### config.mk
export PLATFORM = asap7
export DESIGN_NAME = imm_bus_arbiter_flat
export DESIGN_NICKNAME = d
export VERILOG_FILES = /design/src/rtl/imm_bus_arbiter_pkg.sv /design/src/rtl/imm_bus_arbiter_if.sv /design/src/rtl/imm_bus_arbiter_rr_pick.sv /design/src/rtl/imm_bus_arbiter.sv /design/src/flat_wrapper.sv
export SDC_FILE = /design/constraint.sdc
export NUM_CORES = 1
export LEC_CHECK = 0
export BUFFER_PORTS_ARGS = -buffer_cell BUFx2_ASAP7_75t_R
export CORE_UTILIZATION = 40
export CORNER = BC
export CTS_CLUSTER_SIZE = 30
export DETAILED_ROUTE_END_ITERATION = 10
export SETUP_SLACK_MARGIN = 10.0
export SYNTH_ARGS = -nofsm -noshare
export SYNTH_HDL_FRONTEND = slang
export SYNTH_HIERARCHICAL = 1
export SYNTH_MINIMUM_KEEP_SIZE = 0
export SYNTH_SLANG_ARGS = --single-unit
export TNS_END_PERCENT = 50
### constraint.sdc
# times in ps, capacitances in fF
create_clock -name clk -period 360 [get_ports clk]
set_input_delay 108 -clock clk [delete_from_list [all_inputs] [get_ports clk]]
set_output_delay 108 -clock clk [all_outputs]
set_load 0.5 [all_outputs]
### src/rtl/imm_bus_arbiter_pkg.sv
// -----------------------------------------------------------------------------
// bus_arb_pkg: shared types and constants for the immediate-aware bus arbiter.
//   arb_state_e     : arbiter FSM states (IDLE, GRANT, TURN)
//   ext_sel_e       : sign-extend unit select codes; any code other than
//                     EXT_ONE / EXT_ZERO26 selects 16-bit sign extension
//   DEFAULT_IMM_IDX : requester index normally owned by the sign-extend unit
// -----------------------------------------------------------------------------
package bus_arb_pkg;

    typedef enum logic [1:0] {
        IDLE  = 2'b00,
        GRANT = 2'b01,
        TURN  = 2'b10
    } arb_state_e;

    typedef enum logic [1:0] {
        EXT_SIGN16 = 2'b00,
        EXT_ONE    = 2'b10,
        EXT_ZERO26 = 2'b11
    } ext_sel_e;

    localparam int unsigned DEFAULT_IMM_IDX = 3;

endpackage

### src/rtl/imm_bus_arbiter_if.sv
// -----------------------------------------------------------------------------
// imm_bus_arbiter_if: request/grant bundle between the control FSM, the arbiter
// and the bus drivers' output enables.
//   req        : level request per driver, held until done
//   imm_sel_in : ext-select from the control FSM
//   gnt        : one-hot grant, output enable for non-immediate drivers
//   imm_extsel : ext-select latched at immediate grant
//   imm_oe_h   : immediate output enable, bits [31:28]
//   imm_oe_l   : immediate output enable, bits [27:0]
//   bus_busy   : bus currently owned (including immediate setup cycle)
// Modports: master = requester side, slave = arbiter side.
// -----------------------------------------------------------------------------
interface imm_bus_arbiter_if #(
    parameter int unsigned NREQ = 4
);
    logic [NREQ-1:0] req;
    logic [1:0]      imm_sel_in;
    logic [NREQ-1:0] gnt;
    logic [1:0]      imm_extsel;
    logic            imm_oe_h;
    logic            imm_oe_l;
    logic            bus_busy;

    modport master (
        output req, imm_sel_in,
        input  gnt, imm_extsel, imm_oe_h, imm_oe_l, bus_busy
    );

    modport slave (
        input  req, imm_sel_in,
        output gnt, imm_extsel, imm_oe_h, imm_oe_l, bus_busy
    );
endinterface

### src/rtl/imm_bus_arbiter_rr_pick.sv
// -----------------------------------------------------------------------------
// rr_pick: combinational circular priority picker.
//   req_i    : request vector
//   start_i  : index searched first; search proceeds upward and wraps
//   onehot_o : one-hot winner (zero when no request)
//   idx_o    : winner index
//   valid_o  : at least one request present
// Fixed priority is this picker with start_i tied to zero.
// -----------------------------------------------------------------------------
module rr_pick #(
    parameter int unsigned NREQ = 4,
    parameter int unsigned IW   = (NREQ > 1) ? $clog2(NREQ) : 1
) (
    input  logic [NREQ-1:0] req_i,
    input  logic [IW-1:0]   start_i,
    output logic [NREQ-1:0] onehot_o,
    output logic [IW-1:0]   idx_o,
    output logic            valid_o
);
    always_comb begin
        logic        found;
        int unsigned j;
        onehot_o = '0;
        idx_o    = '0;
        found    = 1'b0;
        j        = 0;
        for (int unsigned i = 0; i < NREQ; i++) begin
            j = i + 32'(start_i);
            if (j >= NREQ) begin
                j = j - NREQ;
            end
            if (!found && req_i[j]) begin
                found    = 1'b1;
                idx_o    = IW'(j);
                onehot_o = NREQ'(1) << j;
            end
        end
        valid_o = found;
    end
endmodule

### src/rtl/imm_bus_arbiter.sv
// -----------------------------------------------------------------------------
// imm_bus_arbiter: grants the shared internal tri-state bus to one driver at a
// time, enforces TURN_CYC idle cycles between grants, preempts after MAX_HOLD
// cycles when someone else is waiting, and sequences the sign-extend unit
// (latch ext-select on grant, raise its output enables one cycle later).
// Ports:
//   clk : clock, all state on rising edge
//   rst : synchronous active-high reset
//   bus : imm_bus_arbiter_if.slave (req, imm_sel_in in; gnt, imm_extsel,
//         imm_oe_h, imm_oe_l, bus_busy out)
// Build option: RR_ARB_EN selects round-robin arbitration starting after the
// last winner; without it the lowest requesting index wins.
// -----------------------------------------------------------------------------
module imm_bus_arbiter
    import bus_arb_pkg::*;
#(
    parameter int unsigned NREQ     = 4,
    parameter int unsigned IMM_IDX  = DEFAULT_IMM_IDX,
    parameter int unsigned MAX_HOLD = 8,
    parameter int unsigned TURN_CYC = 1
) (
    input  logic               clk,
    input  logic               rst,
    imm_bus_arbiter_if.slave   bus
);
    localparam int unsigned IW = (NREQ > 1) ? $clog2(NREQ) : 1;
    localparam int unsigned HW = (MAX_HOLD > 1) ? $clog2(MAX_HOLD) : 1;
    localparam int unsigned TW = $clog2(TURN_CYC + 1);

    localparam logic [HW-1:0] HOLD_LAST = HW'(MAX_HOLD - 1);
    localparam logic [TW-1:0] TURN_LAST = TW'(TURN_CYC - 1);
    localparam logic [IW-1:0] IMM_SEL   = IW'(IMM_IDX);

    arb_state_e      state_q, state_d;
    logic [IW-1:0]   win_q, win_d;
    logic [HW-1:0]   hold_q, hold_d;
    logic [TW-1:0]   turn_q, turn_d;
    logic [NREQ-1:0] gnt_q, gnt_d;
    logic            oe_q, oe_d;
    logic [1:0]      extsel_q, extsel_d;
    logic            busy_q, busy_d;

    logic [IW-1:0]   start_ptr;
    logic [NREQ-1:0] pick_onehot;
    logic [IW-1:0]   pick_idx;
    logic            pick_valid;
    logic            others_pending;
    logic            issue;

`ifdef RR_ARB_EN
    localparam logic [IW-1:0] PTR_RST = IW'(NREQ - 1);
    logic [IW-1:0] rr_ptr_q, rr_ptr_d;

    assign start_ptr = (rr_ptr_q == PTR_RST) ? '0 : rr_ptr_q + 1'b1;

    always_ff @(posedge clk) begin
        if (rst) begin
            rr_ptr_q <= PTR_RST;
        end else begin
            rr_ptr_q <= rr_ptr_d;
        end
    end

    always_comb begin
        rr_ptr_d = rr_ptr_q;
        if (issue) begin
            rr_ptr_d = pick_idx;
        end
    end
`else
    assign start_ptr = '0;
`endif

    rr_pick #(
        .NREQ (NREQ),
        .IW   (IW)
    ) u_pick (
        .req_i    (bus.req),
        .start_i  (start_ptr),
        .onehot_o (pick_onehot),
        .idx_o    (pick_idx),
        .valid_o  (pick_valid)
    );

    assign others_pending = (bus.req & ~(NREQ'(1) << win_q)) != '0;

    always_comb begin
        state_d  = state_q;
        win_d    = win_q;
        hold_d   = hold_q;
        turn_d   = turn_q;
        gnt_d    = gnt_q;
        oe_d     = oe_q;
        extsel_d = extsel_q;
        busy_d   = busy_q;
        issue    = 1'b0;

        unique case (state_q)
            IDLE: begin
                issue = pick_valid;
            end
            GRANT: begin
                if (!bus.req[win_q] || (hold_q == HOLD_LAST && others_pending)) begin
                    state_d = TURN;
                    turn_d  = '0;
                    gnt_d   = '0;
                    oe_d    = 1'b0;
                    busy_d  = 1'b0;
                end else begin
                    if (hold_q != HOLD_LAST) begin
                        hold_d = hold_q + 1'b1;
                    end
                    // First immediate grant cycle is the ext-select setup cycle.
                    if (win_q == IMM_SEL) begin
                        oe_d = 1'b1;
                    end
                end
            end
            TURN: begin
                if (turn_q == TURN_LAST) begin
                    if (pick_valid) begin
                        issue = 1'b1;
                    end else begin
                        state_d = IDLE;
                    end
                end else begin
                    turn_d = turn_q + 1'b1;
                end
            end
            default: begin
                state_d = IDLE;
            end
        endcase

        if (issue) begin
            state_d = GRANT;
            win_d   = pick_idx;
            hold_d  = '0;
            busy_d  = 1'b1;
            oe_d    = 1'b0;
            if (pick_idx == IMM_SEL) begin
                // Sign-extend unit never sees gnt; it is driven through its OEs.
                gnt_d    = '0;
                extsel_d = bus.imm_sel_in;
            end else begin
                gnt_d = pick_onehot;
            end
        end
    end

    always_ff @(posedge clk) begin
        if (rst) begin
            state_q  <= IDLE;
            win_q    <= '0;
            hold_q   <= '0;
            turn_q   <= '0;
            gnt_q    <= '0;
            oe_q     <= 1'b0;
            extsel_q <= 2'b00;
            busy_q   <= 1'b0;
        end else begin
            state_q  <= state_d;
            win_q    <= win_d;
            hold_q   <= hold_d;
            turn_q   <= turn_d;
            gnt_q    <= gnt_d;
            oe_q     <= oe_d;
            extsel_q <= extsel_d;
            busy_q   <= busy_d;
        end
    end

    assign bus.gnt        = gnt_q;
    assign bus.imm_oe_h   = oe_q;
    assign bus.imm_oe_l   = oe_q;
    assign bus.imm_extsel = extsel_q;
    assign bus.bus_busy   = busy_q;

endmodule

### src/flat_wrapper.sv
// flat-port wrapper written by rule: the top's interface ports become plain ports
module imm_bus_arbiter_flat import bus_arb_pkg::*;
#(
    parameter int unsigned NREQ     = 4,
    parameter int unsigned IMM_IDX  = DEFAULT_IMM_IDX,
    parameter int unsigned MAX_HOLD = 8,
    parameter int unsigned TURN_CYC = 1
)
  (clk, rst, bus_req, bus_imm_sel_in, bus_gnt, bus_imm_extsel, bus_imm_oe_h, bus_imm_oe_l, bus_bus_busy);
  imm_bus_arbiter_if #(.NREQ(NREQ)) bus_i ();
  input  logic clk;
  input  logic rst;
  input wire logic [$bits(bus_i.req)-1:0] bus_req;
  input wire logic [$bits(bus_i.imm_sel_in)-1:0] bus_imm_sel_in;
  output wire logic [$bits(bus_i.gnt)-1:0] bus_gnt;
  output wire logic [$bits(bus_i.imm_extsel)-1:0] bus_imm_extsel;
  output wire logic [$bits(bus_i.imm_oe_h)-1:0] bus_imm_oe_h;
  output wire logic [$bits(bus_i.imm_oe_l)-1:0] bus_imm_oe_l;
  output wire logic [$bits(bus_i.bus_busy)-1:0] bus_bus_busy;
  assign bus_i.req = bus_req;
  assign bus_i.imm_sel_in = bus_imm_sel_in;
  assign bus_gnt = bus_i.gnt;
  assign bus_imm_extsel = bus_i.imm_extsel;
  assign bus_imm_oe_h = bus_i.imm_oe_h;
  assign bus_imm_oe_l = bus_i.imm_oe_l;
  assign bus_bus_busy = bus_i.bus_busy;
  imm_bus_arbiter #(.NREQ(NREQ), .IMM_IDX(IMM_IDX), .MAX_HOLD(MAX_HOLD), .TURN_CYC(TURN_CYC)) u_core (.clk(clk), .rst(rst), .bus(bus_i));
endmodule
==> results.toml, run 1 <==
[die]
num_rows = 21
io-pin-count = 17
die_y_um = 7.99
core_area_um2 = 33.7
die_x_um = 7.99
start_util = 0.426
dieArea_um2 = 63.9

[synthesis]
yosysTopAreaCell = "DFFHQNx1"
synth_area_leaders = "DFFHQNx1 30%, OA211x2 8.1%, AO21x1 7.3%"
postSynthAreaPerCell_um2 = 0.121
ys_warn_count = 34
synth_area_um2 = 14.4
synth_cell_types = 34
syn_inst = 119
synth_flop_cell = "DFFHQNx1"
ys_ff_latch = 15
synth-async-reset-ratio = 0
synth_top_area_frac = 0.305
synth.yosys.seq_area_share = 0.305

[power_and_ir_drop]
ir_worst_vdd_mv = 2.25
leakage_nw = 9.42
p_per_area_nw_per_um2 = 9960

[sta]
tightestPinTransition_ps = 57.8
period_share = 0.664
fin_worst_skew_ps = 3.26
fmax_mhz = 4180
worst_slack_ps = 121
setup_violations = 0
hold_violations = 0
drv_slew = 0
rsz0062_at_grt = "no"
fin_crit_ps = 239
setup_tns_ps = 0
slew_headroom = 0.819

[setup_path]
path_class = "primary input to register"
cp_top_family = "compound AO/OA/AOI/OAI gates"
worstSetupEndpointType = "register"
cp-start-kind = "primary input"
required_ps = 385
arrival_ps = 264
cp_cell_sequence = "BUFx2 -> OR5x1 -> AND4x1 -> OA211x2 -> OAI21x1 -> AO32x2"
cp_num_buf_inv = 1
cpPeakStageDelay_ps = 36
crit_start = "bus_req[0]"
crit_fanout = 14
rr_startpoint = "u_core/win_q[0]$_SDFFE_PP0P_"
cp_slowest_cell = "OR5x1"

[routing]
wl_per_cell_um = 1.28
wl_m4_um = 12
drcViolationCount = 0
wl_m2_um = 103
ant_nets = 0
route.m3.wl_um = 106
dr.max_layer_used = "M5"
vias_per_cell = 5.69
route.vias.total = 1035
drt_iter0_drc = 11
routed_wl_um = 233
drtPass1Iterations = 2

[cts]
cts-buffers-inserted = 3
htree_levels = 1
cts_hold_buffers = 0
clkLatencyLatePin_ps = 32
clkSlewWorstSetupHoldPaths_ps = 21
cts.repair.resized = 0
post-cts-setup-buffers = 0
clockRootBuffer = "BUFx2"
cts.path.max_buffers = 2
clkSinkCount = 15
cts_tree = "built"

[placed_design]
hpwl_um = 183
io_buffers = 16
placedCellCount = 178
gp_congestion = 0.469
dp_slack_ps = 81.4

[finish]
utilization = 0.491
area_growth_pct = 15.2
n_antenna_cell = 0
final_common_cell = "INVx1"
fill_cells = 190
finalNetCount = 149
instances_no_fill = 182
drive_above_1_share = 0.329
mostFrequentLayoutCells = "21 x INVx1, 19 x BUFx2, 15 x DFFHQNx1, 12 x AO21x1"

[grt]
grt_max_degree = 15
grt_pass1_vias = 948
grt-ovfl-total = 0
track_usage = 0.0463
grt_pass1_wl_um = 395

[min_path]
hold_path.class = "register to register"
hold_path_startpoint = "u_core/hold_q[2]$_SDFFE_PP0P_"

[run_status]
status = "finished, final reports clean"

[flow_run]
maxCapViolCount = 0
-- final cells by class --
class,instances,area (um^2),share of cell area
Multi-Input combinational cell,74,7.86,0.475
Sequential cell,15,4.37,0.264
Tap cell,42,1.22,0.0740
Timing Repair Buffer,16,1.17,0.0705
Inverter,23,1.12,0.0678
Clock buffer,4,0.452,0.0273
Tie cell,8,0.350,0.0211
-- report_power, final --
part           leakage [nW]  internal (mW)  switching (mW)
Clock                 0.359         0.0299          0.0206
Combinational          6.62         0.0198          0.0214
Sequential             2.44         0.0683         0.00474
Total                  9.42          0.118          0.0467
-- per-layer routing --
| layer | global-route usage | vias to the layer above |
|---|---|---|
| M1 | - | 446 |
| M6 | 0 | 0 |
| M3 | 0.0853 | 47 |
| M2 | 0.105 | 526 |
| M7 | 0 | - |
| M5 | 0.0239 | 0 |
| M4 | 0.0133 | 16 |
-- worst paths after layout --
kind	end	slack, ps	cells after the start
setup reg to reg	u_core/bus.bus_busy$_SDFFE_PP0P_	167	5
hold / removal	u_core/hold_q[2]$_SDFFE_PP0P_	37	1
hold reg to reg	u_core/hold_q[2]$_SDFFE_PP0P_	37	1
setup / recovery	u_core/bus.bus_busy$_SDFFE_PP0P_	121	6
-- sequential cells by signal, indices dropped and copies added, names as in the netlist --
signal,count
u_core/bus.gnt,4
u_core/hold_q,3
u_core/bus.imm_extsel,2
u_core/state_q,2
u_core/win_q,2
u_core/bus.bus_busy,1
u_core/bus.imm_oe_h,1
-- worst register-to-register path: stages, from the launching register on --
cell	delay [ps]
DFFHQNx1	60
OR5x1	37
AND4x1	14
OA211x2	28
OAI21x1	20
AO32x2	28
-- metrics by stage --
step | total power [mW] | instance area [um^2] | hold WS, ps
final | 0.165 | 16.5 | 37.2
after global routing | 0.169 | 16.5 | 38.9
after CTS | 0.165 | 16.5 | 37.2
after detailed placement | 0.117 | 16.1 | 36.9
after global placement | 0.116 | 16.1 | 36.6
after floorplan | 0.112 | 14.7 | 35.2
-- synthesized netlist by cell type, types with 2 or more instances --
cell type	instances
OA211x2	10
NOR2x1	6
AND2x2	3
BUFx6f	2
BUFx2	2
OR3x1	3
AO32x1	4
OAI21x1	2
OA21x2	3
AND3x1	2
AOI21x1	2
AO21x1	12
OR4x1	2
BUFx12f	2
DFFHQNx1	15
INVx1	21
OR5x1	2
NAND2x1	10
-- cell families after synthesis --
kind of cell	share of synthesized area
buffers and inverters	0.145
AND/OR/NAND/NOR	0.229
flip-flops	0.305
AO/OA/AOI/OAI	0.318
other	0.00305
No activity file was read; power rests on OpenSTA's default activity.
==> run 2: changes to the inputs <==
- ABC_AREA: default -> 1
- clock period: 360 -> 240 ps (I/O delays scaled with it)
==> run 2 against run 1 <==
Against the previous run: clock power rose by 52%; wire length up 46%; register-to-register slack got worse by 110 ps; non-clock buffer count up 22; first-iteration DRC count grew 73%; largest power group is now combinational logic.
==> results.toml, run 2 <==
[min_path]
hold_depth = 3
min_to = "u_core/hold_q[2]$_SDFFE_PP0P_"
hold_path_startpoint = "u_core/hold_q[2]$_SDFFE_PP0P_"
hold_path.class = "register to register"

[synthesis]
ys_ff_latch = 15
synth-async-reset-ratio = 0
synth_flop_cell = "DFFHQNx1"
ys_top_cells_by_count = "34 x NAND2x1, 28 x INVx1, 28 x NOR2x1, 19 x AOI21x1, 15 x DFFHQNx1"
synth_area_um2 = 20.8
synth.yosys.seq_area_share = 0.211
synth_area_leaders = "DFFHQNx1 21%, NAND2x1 14%, NOR2x1 12%"
synth_cell_types = 27
syn_inst = 185
yosysTopAreaCell = "DFFHQNx1"
postSynthAreaPerCell_um2 = 0.112
ys_warn_count = 34
synth_most_common_cell = "NAND2x1"
synth_top_area_frac = 0.211

[setup_path]
reg2reg_slack_ps = 55
r2r_cells = 9
r2r-end = "u_core/bus.gnt[3]$_SDFFE_PP0P_"
cp-start-kind = "primary input"
path_class = "primary input to register"
arrival_ps = 231
required_ps = 262
worstSetupEndpointType = "register"
rr_startpoint = "u_core/win_q[0]$_SDFFE_PP0P_"
crit_fanout = 4

[finish]
mostFrequentLayoutCells = "34 x NAND2x1, 27 x INVx1, 26 x NOR2x1, 20 x BUFx3"
instances_no_fill = 274
n_antenna_cell = 0
multiInputGateArea_um2 = 14.2
drive_above_1_share = 0.324
area_growth_pct = 22.0
fin_area_um2 = 25.3
utilization = 0.506
finalNetCount = 231
final_common_cell = "NAND2x1"
seq_area_um2 = 4.37
fill_cells = 281
largest_register_ffs = 4

[cts]
cts_tree = "built"
cts.repair.resized = 0
clkSinkCount = 15
post-cts-setup-buffers = 0
cts.path.max_buffers = 2
clkLatencyLatePin_ps = 32
clockRootBuffer = "BUFx2"
cts-buffers-inserted = 3
htree_levels = 1
clkSlewWorstSetupHoldPaths_ps = 21
cts_hold_buffers = 0

[placed_design]
gp_congestion = 0.497
hpwl_um = 299
dp_slack_ps = -4.86
placedCellCount = 270
io_buffers = 16
dpl-instance-area_um2 = 24.9

[sta]
fin_worst_skew_ps = 2.64
hold_violations = 0
worst_slack_ps = 30.6
setup_violations = 0
fin_crit_ps = 209
slew_headroom = 0.787
setup_tns_ps = 0
rsz0062_at_grt = "no"
fmax_mhz = 4780
fin_hold_ws_ps = 45.2
drv_slew = 0
period_share = 0.872
tightestPinTransition_ps = 68.1

[flow_run]
maxCapViolCount = 0

[power_and_ir_drop]
leakage_nw = 15.8
power_uw = 354
ir_worst_vdd_mv = 3.67
p_per_area_nw_per_um2 = 14000

[routing]
drt_iter0_drc = 19
vias_per_cell = 5.41
wl_per_cell_um = 1.24
drtPass1Iterations = 4
ant_nets = 0
routed_wl_um = 341
drcViolationCount = 0
route.vias.total = 1482

[die]
dieArea_um2 = 84.8
start_util = 0.415
num_rows = 26
die_y_um = 9.21
io-pin-count = 17
core_area_um2 = 50.0
die_x_um = 9.21

[run_status]
status = "finished, final reports clean"

[grt]
grt-ovfl-total = 0
grt_pass1_vias = 1473
track_usage = 0.0528
grt_pass1_wl_um = 607
grt_max_degree = 15
-- run 2: changes by cell type in the layout (fill, tap and decap cells not counted), sizes merged, moves of 3 or more --
| cell | change |
|---|---|
| OR3 | -3 |
| OAI21 | +7 |
| OR4 | -3 |
| NAND2 | +27 |
| AO21 | -9 |
| NAND3 | +9 |
| INV | +8 |
| XNOR2 | +3 |
| TIELO | -6 |
| OA211 | -8 |
| NOR2 | +26 |
| AO32 | -5 |
| AOI21 | +17 |
| BUF | +22 |
-- run 2: power breakdown --
group	internal (mW)	switching (mW)	total, mW	leakage, nW
sequential	0.107	0.00878	0.116	2.44
combinational	0.0681	0.0939	0.162	13.0
clock	0.0449	0.0318	0.0767	0.359
total	0.220	0.135	0.354	15.8
-- run 2: worst max path at each step --
stage	end	cells past startpoint	from	slack, ps
after CTS	u_core/bus.gnt[3]$_SDFFE_PP0P_	12	bus_req[3]	30
after floorplan	u_core/bus.gnt[0]$_SDFFE_PP0P_	11	bus_req[3]	10
after global placement	u_core/bus.gnt[0]$_SDFFE_PP0P_	12	bus_req[3]	-4
final	u_core/bus.gnt[3]$_SDFFE_PP0P_	12	bus_req[3]	31
after global routing	u_core/bus.gnt[1]$_SDFFE_PP0P_	12	bus_req[3]	24
after detailed placement	u_core/bus.gnt[0]$_SDFFE_PP0P_	12	bus_req[3]	-5
-- run 2: worst max-delay path: stages --
cell	delay, ps
BUFx2	14
NOR2x2	8
NOR2x1	10
NAND2x1	13
AND2x2	20
OAI21x1	11
NAND2x2	12
NAND2x1	9
NAND2x1	16
AND2x2	24
NAND2x1	10
AOI21x1	9
-- run 2: layout make-up --
cell class                      count  area share
Multi-Input combinational cell    132       0.560
Sequential cell                    15       0.173
Timing Repair Buffer               38       0.127
Inverter                           31      0.0593
Tap cell                           52      0.0598
Tie cell                            2     0.00345
Clock buffer                        4      0.0178
-- run 2: logic make-up (layout without fill, tap and decap cells) --
kind of cell,after synthesis,in the layout,synth area share
other,1,2,0.00211
AND/OR/NAND/NOR,89,89,0.432
AO/OA/AOI/OAI,39,39,0.215
buffers and inverters,37,73,0.109
flip-flops,15,15,0.211
XOR/XNOR,4,4,0.0309
-- run 2: per-layer routing --
layer | wire, um | vias up | part of all wire | GRT usage
M7 | 0 | - | 0 | 0
M6 | 0 | 0 | 0 | 0
M5 | 9 | 0 | 0.026 | 0.0124
M4 | 9 | 14 | 0.026 | 0.00951
M3 | 183 | 34 | 0.54 | 0.117
M2 | 139 | 790 | 0.41 | 0.113
M1 | - | 644 | - | -
==> run 3: changes to the inputs <==
- CELL_PAD_IN_SITES_DETAIL_PLACEMENT: default -> 0
- CELL_PAD_IN_SITES_GLOBAL_PLACEMENT: default -> 1
- PLACE_DENSITY_LB_ADDON: default -> 0.1
==> run 3 against run 2 <==
Against the previous run: clock power decreased by 31%; combinational power about the same; design area decreased by 1.3%; cell count decreased by 0.73%; sequential share of layout area increased by 0.23 points; global-route usage increased by 0.13 points; via count decreased by 5.3%; clock skew decreased by 0.82 ps; critical path type unchanged; largest power group unchanged; highest routed layer unchanged.
==> results.toml, run 3 (synthesized netlist as in run 2, its figures left out) <==
[sta]
fin_crit_ps = 207
rsz0062_at_grt = "no"
drv_slew = 0
worst_slack_ps = 32.9
fin_hold_ws_ps = 44.7
setup_violations = 0
slew_headroom = 0.782
hold_violations = 0
fin_worst_skew_ps = 1.83
period_share = 0.863
setup_tns_ps = 0
fmax_mhz = 4830
tightestPinTransition_ps = 69.8

[routing]
drt_iter0_drc = 15
route.m3.wl_um = 180
vias_per_cell = 5.16
route.vias.total = 1403
wl_per_cell_um = 1.24
drcViolationCount = 0
ant_nets = 0
wl_m4_um = 9
drtPass1Iterations = 2
routed_wl_um = 336
wl_m2_um = 136

[finish]
fin_area_um2 = 25.0
n_antenna_cell = 0
instances_no_fill = 272
area_growth_pct = 20.4
drive_above_1_share = 0.318
seq_area_um2 = 4.37
largest_register_ffs = 4
multiInputGateArea_um2 = 14.2
utilization = 0.500
fill_cells = 294
final_common_cell = "NAND2x1"
finalNetCount = 229
mostFrequentLayoutCells = "34 x NAND2x1, 27 x INVx1, 26 x NOR2x1, 20 x BUFx2, 19 x AOI21x1"

[power_and_ir_drop]
combPwrFrac = 0.486
p_seq_frac = 0.354
power_uw = 328
p_per_area_nw_per_um2 = 13100
leakage_nw = 15.4
p_clk_frac = 0.160
switching_share = 0.403
ir_worst_vdd_mv = 2.17
p_switching_uw = 132
intPower_uw = 196

[grt]
grt_pass1_wl_um = 611
grt_max_degree = 15
track_usage = 0.0541
grt-ovfl-total = 0
grt_pass1_vias = 1504

[cts]
htree_levels = 1
cts-buffers-inserted = 3
cts.repair.resized = 0
clkLatencyLatePin_ps = 31
cts_hold_buffers = 0
cts_tree = "built"
cts.path.max_buffers = 2
post-cts-setup-buffers = 0
clkSlewWorstSetupHoldPaths_ps = 20
clockRootBuffer = "BUFx2"
clkSinkCount = 15

[setup_path]
required_ps = 262
cp-start-kind = "primary input"
worstSetupEndpointType = "register"
path_class = "primary input to register"
crit_fanout = 4
arrival_ps = 229

[die]
num_rows = 26
die_y_um = 9.21
dieArea_um2 = 84.8
io-pin-count = 17
start_util = 0.415
die_x_um = 9.21
core_area_um2 = 50.0

[placed_design]
io_buffers = 16
placedCellCount = 268
dpl-instance-area_um2 = 24.7
hpwl_um = 306
dp_slack_ps = -3.58
gp_congestion = 0.540

[flow_run]
maxCapViolCount = 0

[min_path]
hold_path.class = "register to register"

[run_status]
status = "finished, final reports clean"
[run 3: final timing paths]
check	start	to	slack [ps]	cells after the start
max	bus_req[3]	u_core/bus.gnt[0]$_SDFFE_PP0P_	33	12
min	u_core/hold_q[2]$_SDFFE_PP0P_	u_core/hold_q[2]$_SDFFE_PP0P_	45	3
min reg2reg	u_core/hold_q[2]$_SDFFE_PP0P_	u_core/hold_q[2]$_SDFFE_PP0P_	45	3
max reg2reg	u_core/win_q[0]$_SDFFE_PP0P_	u_core/bus.gnt[2]$_SDFFE_PP0P_	53	9
[run 3: critical path, stage by stage]
cell	delay, ps
BUFx2	14
NOR2x2	8
NOR2x1	10
NAND2x1	12
AND2x2	20
OAI21x1	11
NAND2x2	12
NAND2x1	9
NAND2x1	16
AND2x2	24
NAND2x1	10
AOI21x1	8
[run 3: layout make-up]
cell class                      count  share of cell area
Multi-Input combinational cell    132               0.568
Tap cell                           52              0.0606
Timing Repair Buffer               36               0.121
Clock buffer                        4              0.0117
Inverter                           31              0.0601
Tie cell                            2             0.00350
Sequential cell                    15               0.175
[run 3: metal layers]
layer  part of all wire  global-route usage
M7                    0                   0
M5                0.027              0.0199
M6                    0                   0
M2                 0.40               0.112
M4                0.027             0.00666
M3                 0.54               0.121
[run 3: power by group through the flow]
| stage | Clock [mW] | Sequential (mW) | Combinational, mW |
|---|---|---|---|
| after global routing | 0.0551 | 0.117 | 0.168 |
| final | 0.0526 | 0.116 | 0.159 |
| after global placement | 0 | 0.120 | 0.158 |
| after floorplan | 0 | 0.116 | 0.130 |
| after detailed placement | 0 | 0.120 | 0.159 |
| after CTS | 0.0533 | 0.116 | 0.159 |
